[src/rtl/x_mux_sweep_ctrl.sv]
`default_nettype none
// ============================================================================
//  Module   : x_mux_sweep_ctrl
//  Brief    : Tap sweep sequencer for the mux-trigger delay line. Settles each
//             tap, arms the line for N samples, accumulates one count per tap
//             and returns it over a valid/ready result port.
//  Config   : X_SWEEP_POPCOUNT_EN selects popcount accumulation (else bit 31)
//  Revision : 1.0  initial release
// ============================================================================
module x_mux_sweep_ctrl #(
    parameter int P_SEL_W  = 5,
    parameter int P_CNT_W  = 16,
    parameter int P_SETTLE = 4
) (
    input  logic               i_clk,
    input  logic               i_rst,
    input  logic               i_start,
    input  logic [P_SEL_W-1:0] i_sel_lo,
    input  logic [P_SEL_W-1:0] i_sel_hi,
    input  logic [P_CNT_W-1:0] i_samples,
    output logic [P_SEL_W-1:0] o_sel,
    output logic               o_arm,
    input  logic [31:0]        i_data,
    output logic               o_busy,
    output logic               o_res_valid,
    input  logic               i_res_ready,
    output logic [P_SEL_W-1:0] o_res_sel,
    output logic [P_CNT_W+5:0] o_res_cnt,
    output logic               o_done
);

    localparam int c_acc_w = P_CNT_W + 6;
    localparam int c_set_w = (P_SETTLE > 1) ? $clog2(P_SETTLE) : 1;
    localparam logic [c_set_w-1:0] c_set_last = c_set_w'(P_SETTLE - 1);

    typedef enum logic [2:0] {
        S_IDLE   = 3'd0,
        S_SETTLE = 3'd1,
        S_SAMPLE = 3'd2,
        S_REPORT = 3'd3,
        S_DONE   = 3'd4
    } state_t;

    state_t               r_state;
    state_t               w_state_nxt;
    logic [P_SEL_W-1:0]   r_sel;
    logic [P_SEL_W-1:0]   r_sel_hi;
    logic [P_CNT_W-1:0]   r_samp_last;
    logic [P_CNT_W-1:0]   r_samp_cnt;
    logic [c_set_w-1:0]   r_settle_cnt;
    logic [c_acc_w-1:0]   r_acc;
    logic [5:0]           w_inc;
    logic [c_acc_w:0]     w_sum;
    logic [c_acc_w-1:0]   w_acc_sat;
    logic                 w_last_tap;
    logic                 w_settle_end;
    logic                 w_sample_end;

`ifdef X_SWEEP_POPCOUNT_EN
    always_comb begin
        w_inc = '0;
        for (int i = 0; i < 32; i++) begin
            w_inc = w_inc + 6'(i_data[i]);
        end
    end
`else
    logic w_data_unused;
    assign w_inc         = {5'd0, i_data[31]};
    assign w_data_unused = ^i_data[30:0];
`endif

    // Saturating accumulate: a carry out of the top bit pins the count at all-ones.
    assign w_sum        = {1'b0, r_acc} + (c_acc_w + 1)'(w_inc);
    assign w_acc_sat    = w_sum[c_acc_w] ? '1 : w_sum[c_acc_w-1:0];
    assign w_last_tap   = (r_sel == r_sel_hi);
    assign w_settle_end = (r_settle_cnt == c_set_last);
    assign w_sample_end = (r_samp_cnt == r_samp_last);

    always_ff @(posedge i_clk or posedge i_rst) begin
        if (i_rst) begin
            r_state <= S_IDLE;
        end else begin
            r_state <= w_state_nxt;
        end
    end

    always_comb begin
        w_state_nxt = r_state;
        case (r_state)
            S_IDLE: begin
                if (i_start) begin
                    w_state_nxt = (i_sel_lo > i_sel_hi) ? S_DONE : S_SETTLE;
                end
            end
            S_SETTLE: begin
                if (w_settle_end) w_state_nxt = S_SAMPLE;
            end
            S_SAMPLE: begin
                if (w_sample_end) w_state_nxt = S_REPORT;
            end
            S_REPORT: begin
                if (i_res_ready) w_state_nxt = w_last_tap ? S_DONE : S_SETTLE;
            end
            S_DONE: begin
                w_state_nxt = S_IDLE;
            end
            default: begin
                w_state_nxt = S_IDLE;
            end
        endcase
    end

    always_ff @(posedge i_clk or posedge i_rst) begin
        if (i_rst) begin
            r_sel        <= '0;
            r_sel_hi     <= '0;
            r_samp_last  <= '0;
            r_samp_cnt   <= '0;
            r_settle_cnt <= '0;
            r_acc        <= '0;
        end else begin
            case (r_state)
                S_IDLE: begin
                    if (i_start) begin
                        r_sel        <= i_sel_lo;
                        r_sel_hi     <= i_sel_hi;
                        // Zero samples behaves as one: store the index of the last armed cycle.
                        r_samp_last  <= (i_samples == '0) ? '0 : i_samples - P_CNT_W'(1);
                        r_samp_cnt   <= '0;
                        r_settle_cnt <= '0;
                        r_acc        <= '0;
                    end
                end
                S_SETTLE: begin
                    r_settle_cnt <= w_settle_end ? '0 : r_settle_cnt + c_set_w'(1);
                end
                S_SAMPLE: begin
                    r_acc      <= w_acc_sat;
                    r_samp_cnt <= w_sample_end ? '0 : r_samp_cnt + P_CNT_W'(1);
                end
                S_REPORT: begin
                    // The final tap holds its select so the increment never wraps.
                    if (i_res_ready && !w_last_tap) begin
                        r_sel <= r_sel + P_SEL_W'(1);
                        r_acc <= '0;
                    end
                end
                default: begin
                end
            endcase
        end
    end

    assign o_sel       = r_sel;
    assign o_arm       = (r_state == S_SAMPLE);
    assign o_busy      = (r_state != S_IDLE);
    assign o_res_valid = (r_state == S_REPORT);
    assign o_res_sel   = r_sel;
    assign o_res_cnt   = r_acc;
    assign o_done      = (r_state == S_DONE);

endmodule
`default_nettype wire

[config.mk]
export PLATFORM = asap7
export DESIGN_NAME = x_mux_sweep_ctrl
export DESIGN_NICKNAME = d
export VERILOG_FILES = /design/src/rtl/x_mux_sweep_ctrl.sv
export SDC_FILE = /design/constraint.sdc
export NUM_CORES = 1
export LEC_CHECK = 0
export ABC_AREA = 1
export BUFFER_PORTS_ARGS = -buffer_cell BUFx2_ASAP7_75t_R
export CAP_MARGIN = 15
export CELL_PAD_IN_SITES_DETAIL_PLACEMENT = 1
export CELL_PAD_IN_SITES_GLOBAL_PLACEMENT = 2
export CORE_ASPECT_RATIO = 1.25
export CORE_MARGIN = 2
export CORE_UTILIZATION = 30
export CORNER = WC
export DETAILED_ROUTE_END_ITERATION = 10
export PLACE_DENSITY_LB_ADDON = 0.12
export SETUP_SLACK_MARGIN = 10.0
export SKIP_LAST_GASP = 1
export SYNTH_ARGS = -nofsm -noshare
export SYNTH_HDL_FRONTEND = slang
export SYNTH_SLANG_ARGS = --single-unit
export TNS_END_PERCENT = 10
[constraint.sdc]
# times in ps, capacitances in fF
create_clock -name i_clk -period 440 [get_ports i_clk]
set_input_delay 88 -clock i_clk [delete_from_list [all_inputs] [get_ports i_clk]]
set_output_delay 88 -clock i_clk [all_outputs]
set_load 1 [all_outputs]
==> results.py, run 1 <==
metrics = {
    "route": {
        "drt-pass1-iter-count": 3,
        "ant_nets": 0,
        "dr_total_vias": 5247,
        "wl_per_cell_um": 1.98,
        "finalWirelength_um": 1780,
        "drt_iter0_drc": 40,
        "vias_per_cell": 5.84,
        "drc": 0,
    },
    "global_routing": {
        "grt_pass1_vias": 5437,
        "grt_pass1_wl_um": 2840,
        "grt_max_degree": 31,
        "grtUsageTotal_pct": 5.45,
        "gr-total-overflow": 0,
    },
    "power_and_ir_drop": {
        "p_int_mw": 0.445,
        "switchingPower_mw": 0.336,
        "power_density_nw_per_um2": 8300,
        "ir_drop_mv": 2.69,
        "power_frac_comb_pct": 58.2,
        "switching_share_pct": 43.0,
        "leakage_nw": 938,
        "seqPwrFrac_pct": 27.8,
        "p_clk_share_pct": 13.9,
    },
    "sta": {
        "hold_viol": 0,
        "relSlewSlack_pct": 49.9,
        "worstMarginPinSlew_ps": 160,
        "post-route-period-util_pct": 99.0,
        "drv_slew": 0,
        "setup_ws_ps": 4.44,
        "skew_ps": 6.48,
        "finalSetupTns_ps": 0,
        "setup_viol": 0,
        "rsz0062_at_grt": "yes",
        "min_period_ps": 436,
        "fmax_mhz": 2300,
    },
    "setup_path": {
        "cp.arrival_ps": 348,
        "path_cells": "BUFx3 -> BUFx6f -> AND2x4 -> NAND2x2 -> BUFx3",
        "cpMostUsedCell": "BUFx3",
        "cp_max_fo": 3,
        "cp-start-kind": "flop",
        "worst-path-buf-inv": 3,
        "end_kind": "output pin",
        "crit_type": "reg2out",
        "r2r_cells": 8,
        "rrSetupSlack_ps": 7,
        "crit_slowest_cell": "DFFASRHQNx1",
        "r2r_start": "r_state[0]",
        "r2r_end": "r_samp_last[1]",
        "worst_path_largest_cell_delay_ps": 100,
        "cp_data_required_time_ps": 352,
        "path_delay_family": "buffers and inverters",
    },
    "yosys": {
        "synthFlopType": "DFFASRHQNx1",
        "synth_cell_types": 39,
        "synth_top_cell_area_share_pct": 32.8,
        "netlist_area_um2": 79.7,
        "avgSynthCellArea_um2": 0.133,
        "yosysMostFrequentCell": "NAND2x1",
        "synth.area.top_cells": "DFFASRHQNx1 33%, NAND2x1 11%, NOR2x1 9.6%",
        "ys_seq_elements": 69,
        "netlist_instances": 598,
        "async_flop_share_pct": 100,
        "ys_warn_count": 1,
        "synth.largest_area_cell": "DFFASRHQNx1",
        "seq_area_frac_synth_pct": 32.8,
        "synth_commonest_cells": "101 x NAND2x1, 87 x NOR2x1, 69 x DFFASRHQNx1",
    },
    "clocking": {
        "cts_buffer_depth": 2,
        "clkLatencyLatePin_ps": 94,
        "h-tree-depth": 3,
        "cts_buffers": 9,
        "cts-root-buf": "BUFx4",
        "cts_num_sinks": 69,
        "cts_tree": "built",
        "path_clk_slew_ps": 34,
    },
    "place": {
        "hpwl_um": 1460,
        "pre_cts_ws_ps": 5.43,
        "routabilityCongestion": 0.525,
        "place.port_buffers": 66,
    },
    "min_path": {
        "min_from": "i_sel_hi[1]",
        "hold_path_class": "in2reg",
        "whs_endpoint": "r_sel_hi[1]",
        "hold_path_depth": 2,
    },
    "layout": {
        "area_delta_synth_final_pct": 18.4,
        "fillCellCount": 1591,
        "drive_gt1_share_pct": 32.5,
        "diodes": 0,
        "nets": 825,
    },
    "floorplanning": {
        "ios": 98,
        "die_h_um": 22.2,
        "core_area_um2": 258,
        "start_util_pct": 30.9,
        "die_w_um": 18.6,
        "placementRows": 66,
        "die_area_um2": 413,
    },
    "flow_run": {
        "cap_violations": 0,
    },
    "status": {
        "outcome": "complete, no violations",
    },
}
==> cells by family after synthesis <==
| kind of cell | synth area share [%] |
|---|---|
| buf+inv | 6.92 |
| xor+xnor | 11.9 |
| flops | 32.8 |
| simple gates | 32.4 |
| other cells | 0.0549 |
| compound gates | 15.8 |
==> final cells by class <==
| cell class | count | area, um2 | area share [%] |
|---|---|---|---|
| clock buffers | 15 | 1.79 | 1.90 |
| inverters | 70 | 3.31 | 3.51 |
| multi-input cells | 439 | 48.2 | 51.1 |
| flip-flops and latches | 69 | 26.2 | 27.7 |
| well taps | 132 | 3.85 | 4.08 |
| tie cells | 69 | 3.02 | 3.20 |
| repair buffers | 105 | 7.98 | 8.46 |
==> cell usage in the layout (no fill, tap or decap), types with 2 or more instances in the layout <==
cell type and n:
NAND2x2 9, INVx3 2, NAND2x1 100, NOR2x2 7, AND3x1 11, BUFx5 2, BUFx8 3, BUFx4 9
OAI21x1 59, XNOR2x1 2, NAND3x2 2, AOI21x1 15, BUFx2 97, NOR3x1 4, BUFx6f 2, AOI22x1 4
TIEHIx1 69, INVx1 59, INVx2 7, OAI22x1 3, OR2x2 14, INVx4 2, OR3x1 4, AO21x1 20
OA21x2 7, BUFx3 6, NOR2x1 86, DFFASRHQNx1 69, AND4x1 2, XOR2x2 38, NAND3x1 9, AND2x2 16
XNOR2x2 19
==> power groups by stage <==
stage / Combinational [mW] / Sequential [mW] / Clock, mW
floorplan: 0.384 / 0.220 / 0
global placement: 0.435 / 0.225 / 0
detailed placement: 0.440 / 0.225 / 0
CTS: 0.456 / 0.219 / 0.113
global route: 0.485 / 0.222 / 0.118
finish: 0.456 / 0.218 / 0.109
==> worst max-delay path by stage <==
stage                          start           end  depth (start not counted)
after floorplan                i_rst  o_res_cnt[0]                          1
after detailed placement  r_state[0]    r_state[0]                          5
after CTS                 r_state[2]         o_arm                          4
final                     r_state[0]        o_busy                          5
after global placement    r_state[0]    r_state[0]                          5
after global routing      r_state[0]        o_busy                          5
==> flip-flops by register name, summed over array words and instances (netlist names) <==
signal	count
o_res_cnt	22
r_samp_last	16
r_state	3
r_settle_cnt	2
r_sel_hi	5
r_samp_cnt	16
o_res_sel	5
==> metrics by stage <==
step                hold WS (ps)  power [mW]  instances  instance area (um2)  utilization, %
floorplan                   79.8       0.603        666                 82.7               -
global placement            92.0       0.660        873                 91.3            35.4
detailed placement          94.8       0.664        873                 91.3            35.4
CTS                         3.38       0.788        895                 93.8            36.4
global route                14.6       0.825        899                 94.3            36.6
finish                      23.2       0.782        899                 94.3            36.6
==> per-layer routing <==
metal	GRT usage, %	routed length [um]	vias up
M2	10.6	672	2959
M1	-	-	2122
M3	12.5	983	121
M5	1.69	53	0
M7	0	0	-
M6	0	0	0
M4	1.37	73	45
==> repair_timing <==
item,4_1_cts,5_1_grt
setup buffers,7,4
pin swaps,1,0
resized for setup,4,6
endpoints found under the hold margin,0,1
setup endpoints to repair,21,49
hold buffers,0,1
Note: power is estimated with default switching activity, not from simulation.
==> run 2: changes to the inputs <==
--- a/config.mk
+++ b/config.mk
@@ -16,4 +16,6 @@
 export CORNER = WC
 export DETAILED_ROUTE_END_ITERATION = 10
+export GPL_ROUTABILITY_DRIVEN = 0
+export HOLD_SLACK_MARGIN = 10.0
 export PLACE_DENSITY_LB_ADDON = 0.12
 export SETUP_SLACK_MARGIN = 10.0
==> constraint.sdc (replaced) <==
# times in ps, capacitances in fF
create_clock -name i_clk -period 440 [get_ports i_clk]
set_input_delay 22 -clock i_clk [delete_from_list [all_inputs] [get_ports i_clk]]
set_output_delay 22 -clock i_clk [all_outputs]
set_load 1 [all_outputs]
==> run 2 against run 1 <==
Compared with the run above:
- global-route usage up 0.071 points
- combinational power about the same
- die area is the same
- core utilization is 1.3 points higher
- setup slack gained 16 ps
- sequential cell count is the same
- critical path type unchanged
- clock-buffer cell count shrank 2
- cell area rose by 3.5%
- hold slack lost 11 ps
- register-to-register slack improved by 14 ps
- non-clock buffer count increased by 52
- total power decreased by 1.3%
- largest power group unchanged
==> results.py, run 2 (same netlist as run 1, synthesis figures left out) <==
metrics = {
    "status": {
        "outcome": "complete, no violations",
    },
    "clocking": {
        "cts_buffer_depth": 2,
        "clkLatencyLatePin_ps": 93,
        "h-tree-depth": 3,
        "cts_buffers": 9,
        "cts-root-buf": "BUFx4",
        "path_clk_slew_ps": 33,
        "cts_tree": "built",
        "cts_num_sinks": 69,
    },
    "min_path": {
        "hold_path_class": "in2async",
    },
    "power_and_ir_drop": {
        "power_mw": 0.772,
        "ir_drop_mv": 2.48,
        "power_density_nw_per_um2": 7910,
        "leakage_nw": 976,
    },
    "route": {
        "drc": 0,
        "drt-pass1-iter-count": 2,
        "finalWirelength_um": 1810,
        "wl_m2_um": 674,
        "vias_per_cell": 5.87,
        "drt_iter0_drc": 65,
        "ant_nets": 0,
        "wl_m4_um": 79,
        "wl_per_cell_um": 1.91,
        "route.m3.wl_um": 999,
        "topRoutingLayerUsed": "M5",
        "dr_total_vias": 5575,
    },
    "sta": {
        "holdWs_ps": 12.5,
        "hold_viol": 0,
        "setup_ws_ps": 20.8,
        "skew_ps": 6.15,
        "finalSetupTns_ps": 0,
        "post-route-period-util_pct": 95.3,
        "setup_viol": 0,
        "drv_slew": 0,
        "fmax_mhz": 2390,
        "rsz0062_at_grt": "yes",
        "worstMarginPinSlew_ps": 153,
        "relSlewSlack_pct": 52.3,
        "min_period_ps": 419,
    },
    "floorplanning": {
        "start_util_pct": 30.9,
        "die_area_um2": 413,
        "ios": 98,
        "placementRows": 66,
        "die_w_um": 18.6,
        "die_h_um": 22.2,
        "core_area_um2": 258,
    },
    "setup_path": {
        "end_kind": "output pin",
        "cp_data_required_time_ps": 418,
        "cpMostUsedCell": "BUFx2",
        "cp_max_fo": 6,
        "worst_path_largest_cell_delay_ps": 99,
        "r2r_start": "r_state[0]",
        "r2r_end": "r_samp_last[2]",
        "rrSetupSlack_ps": 21,
        "path_cells": "BUFx2 -> INVx1 -> AND3x1 -> BUFx2 -> BUFx2",
        "cp.arrival_ps": 397,
        "cp-start-kind": "flop",
        "crit_type": "reg2out",
        "r2r_cells": 7,
        "path_delay_family": "buffers and inverters",
        "crit_slowest_cell": "DFFASRHQNx1",
        "worst-path-buf-inv": 4,
    },
    "layout": {
        "largest_register_ffs": 22,
        "fin_util_pct": 37.8,
        "diodes": 0,
        "final_common_cell": "BUFx2",
        "nets": 877,
        "drive_gt1_share_pct": 36.4,
        "final_cell_mix": "152 x BUFx2, 100 x NAND2x1, 87 x NOR2x1, 69 x DFFASRHQNx1, 69 x TIEHIx1",
        "area_delta_synth_final_pct": 22.5,
    },
    "global_routing": {
        "grt_pass1_wl_um": 2900,
        "gr-total-overflow": 0,
        "grt_pass1_vias": 5640,
        "grtUsageTotal_pct": 5.53,
        "grt_max_degree": 30,
    },
    "flow_run": {
        "cap_violations": 0,
    },
    "place": {
        "place.port_buffers": 66,
        "pre_cts_ws_ps": 22.5,
        "hpwl_um": 1450,
    },
}
-- run 2: how the worst max path moves through the flow --
stage,depth (start not counted),end,from
global route,5,o_res_valid,r_state[0]
floorplan,7,r_samp_cnt[11],r_samp_cnt[0]
finish,5,o_res_valid,r_state[0]
CTS,5,o_arm,r_state[0]
detailed placement,7,r_samp_cnt[12],r_samp_cnt[1]
global placement,7,r_samp_cnt[12],r_samp_cnt[1]
-- run 2: area by class of cell --
type                            count  area [um2]
Clock buffer                       13        1.44
Clock inverter                      1      0.0729
Multi-Input combinational cell    439        48.0
Timing Repair Buffer              157        11.7
Inverter                           70        3.31
Tie cell                           69        3.02
Tap cell                          132        3.85
Fill cell                        1621         160
Sequential cell                    69        26.2
-- run 2: repair_timing --
action	CTS	global route
hold buffers	57	0
setup endpoints to repair	1	24
resized for setup	1	1
setup buffers	3	2
endpoints found under the hold margin	55	0
-- run 2: report_power, final --
part,switching [mW],internal (mW)
Sequential,0.0401,0.178
Clock,0.0508,0.0463
Combinational,0.245,0.211
-- run 2: routing by layer --
| layer | up-vias | track usage, % |
|---|---|---|
| M7 | - | 0 |
| M6 | 0 | 0 |
| M5 | 0 | 1.64 |
| M4 | 47 | 1.53 |
| M3 | 123 | 12.7 |
| M2 | 3180 | 10.7 |
| M1 | 2225 | - |
-- run 2: worst min-delay path, cell delays in order --
cell,delay [ps]
BUFx2,23
BUFx2,26
BUFx2,29
INVx3,55
-- run 2: metrics by stage --
step	cell area [um2]	instances
after global routing	97.6	950
after global placement	91.4	874
after floorplan	82.7	666
final	97.6	950
after detailed placement	91.4	874
after CTS	97.3	948
==> run 3: changes to the inputs <==
Settings changed: CELL_PAD_IN_SITES_GLOBAL_PLACEMENT 2 to 1, SKIP_CTS_REPAIR_TIMING set to 1.
==> run 3 against run 2 <==
Compared with the run above:
- first-iteration DRC count is 26% higher
- clock-buffer cell count is 1 higher
- clock skew is 0.87 ps higher
- critical path depth is 2 higher
- cell area is 0.33% higher
- sequential power hardly changed
- non-clock buffer count is 4 lower
- largest power group unchanged
==> results.py, run 3 (same netlist as run 1, synthesis figures left out) <==
metrics = {
    "sta": {
        "post-route-period-util_pct": 95.4,
        "rsz0062_at_grt": "yes",
        "drv_slew": 0,
        "skew_ps": 7.03,
        "hold_viol": 0,
        "holdWs_ps": 12.5,
        "worstMarginPinSlew_ps": 172,
        "fmax_mhz": 2380,
        "setup_viol": 0,
        "min_period_ps": 420,
        "relSlewSlack_pct": 46.4,
    },
    "place": {
        "place.port_buffers": 66,
        "hpwl_um": 1460,
    },
    "power_and_ir_drop": {
        "power_mw": 0.787,
        "leakage_nw": 986,
        "power_density_nw_per_um2": 8040,
        "ir_drop_mv": 2.12,
    },
    "global_routing": {
        "m2_usage_pct": 10.9,
        "m4_usage_pct": 1.62,
        "gr-total-overflow": 0,
        "grtUsageTotal_pct": 5.40,
        "grtUsagem3_pct": 12.0,
        "busiest_layer": "M3",
        "grt_pass1_wl_um": 2800,
        "grt_pass1_vias": 5279,
        "grt_max_degree": 31,
    },
    "min_path": {
        "whs_endpoint": "r_samp_last[7]",
        "hold_path_class": "in2reg",
        "hold_path_depth": 4,
        "min_from": "i_samples[7]",
    },
    "clocking": {
        "clkLatencyLatePin_ps": 95,
        "path_clk_slew_ps": 35,
        "cts_buffer_depth": 2,
        "h-tree-depth": 3,
        "cts_buffers": 9,
        "cts_tree": "built",
        "cts_num_sinks": 69,
        "cts-root-buf": "BUFx4",
    },
    "floorplanning": {
        "start_util_pct": 30.9,
        "die_w_um": 18.6,
        "ios": 98,
        "core_area_um2": 258,
        "die_area_um2": 413,
        "die_h_um": 22.2,
        "placementRows": 66,
    },
    "setup_path": {
        "cp_max_fo": 12,
        "path_cells": "BUFx3 -> AND2x4 -> OA21x2 -> INVx5 -> OR3x1 -> XOR2x2 -> NOR2x1",
        "worst-path-buf-inv": 2,
        "cp.arrival_ps": 485,
        "r2r_start": "r_state[0]",
        "cp-start-kind": "flop",
        "crit_slowest_cell": "DFFASRHQNx1",
        "r2r_cells": 7,
        "cp-startpoint": "r_state[0]",
        "cp_data_required_time_ps": 505,
        "crit_type": "reg2reg",
        "path_delay_family": "flip-flops",
        "rrSetupSlack_ps": 20,
        "cp.depth": 7,
        "end_kind": "flop",
        "worst_path_largest_cell_delay_ps": 107,
        "r2r_end": "r_samp_cnt[2]",
    },
    "route": {
        "finalWirelength_um": 1860,
        "drc": 0,
        "drt_iter0_drc": 82,
        "vias_per_cell": 5.81,
        "ant_nets": 0,
        "drt-pass1-iter-count": 4,
        "dr_total_vias": 5504,
        "wl_per_cell_um": 1.96,
    },
    "flow_run": {
        "cap_violations": 0,
    },
    "status": {
        "outcome": "complete, no violations",
    },
    "layout": {
        "diodes": 0,
        "final_common_cell": "BUFx2",
        "nets": 873,
        "final_cell_mix": "143 x BUFx2, 101 x NAND2x1, 87 x NOR2x1, 69 x DFFASRHQNx1, 69 x TIEHIx1",
        "area_delta_synth_final_pct": 22.9,
        "drive_gt1_share_pct": 36.3,
        "largest_register_ffs": 22,
    },
}
[run 3: cell type report]
type	count	area, um2
clock buffer	14	1.79
clock inverter	2	0.160
timing repair buffer	153	11.6
fill	1607	160
multi-input combinational	439	48.0
tap	132	3.85
tie	69	3.02
sequential	69	26.2
inverter	70	3.34
[run 3: stage by stage]
| step | std cells | area, um2 | worst slack, ps | setup TNS [ps] | util, % |
|---|---|---|---|---|---|
| final | 948 | 97.9 | 20.2 | 0 | 38.0 |
| after global routing | 948 | 97.9 | 6.39 | 0 | 38.0 |
| after CTS | 884 | 93.1 | -19.8 | -19.8 | 36.1 |
| after detailed placement | 868 | 91.2 | 17.1 | 0 | 35.3 |
| after global placement | 868 | 91.2 | 26.8 | 0 | 35.3 |
| after floorplan | 666 | 82.7 | 44.2 | 0 | - |
[run 3: layer usage]
| metal | up-vias | wire (um) | share of wire [%] |
|---|---|---|---|
| M5 | 0 | 59 | 3.2 |
| M1 | 2220 | - | - |
| M4 | 43 | 92 | 4.9 |
| M2 | 3104 | 712 | 38 |
| M6 | 0 | 0 | 0 |
| M7 | - | 0 | 0 |
| M3 | 137 | 997 | 54 |
[run 3: worst min-delay path, delay by kind of cell]
kind	cells	cell delay (ps)
AO/OA/AOI/OAI	1	12
buffers and inverters	2	56
XOR/XNOR	1	43
[run 3: power breakdown]
part	switching, mW	total [mW]	leakage, nW	internal (mW)
Sequential	0.0433	0.221	142	0.178
Combinational	0.239	0.451	810	0.210
Clock	0.0547	0.115	33.8	0.0601
[run 3: how the worst max path moves through the flow]
| stage | endpoint | slack, ps |
|---|---|---|
| after global routing | o_arm | 6 |
| after floorplan | r_samp_cnt[11] | 44 |
| after CTS | o_arm | -20 |
| after detailed placement | r_samp_cnt[7] | 17 |
| after global placement | r_samp_cnt[12] | 27 |
| final | r_samp_cnt[2] | 20 |
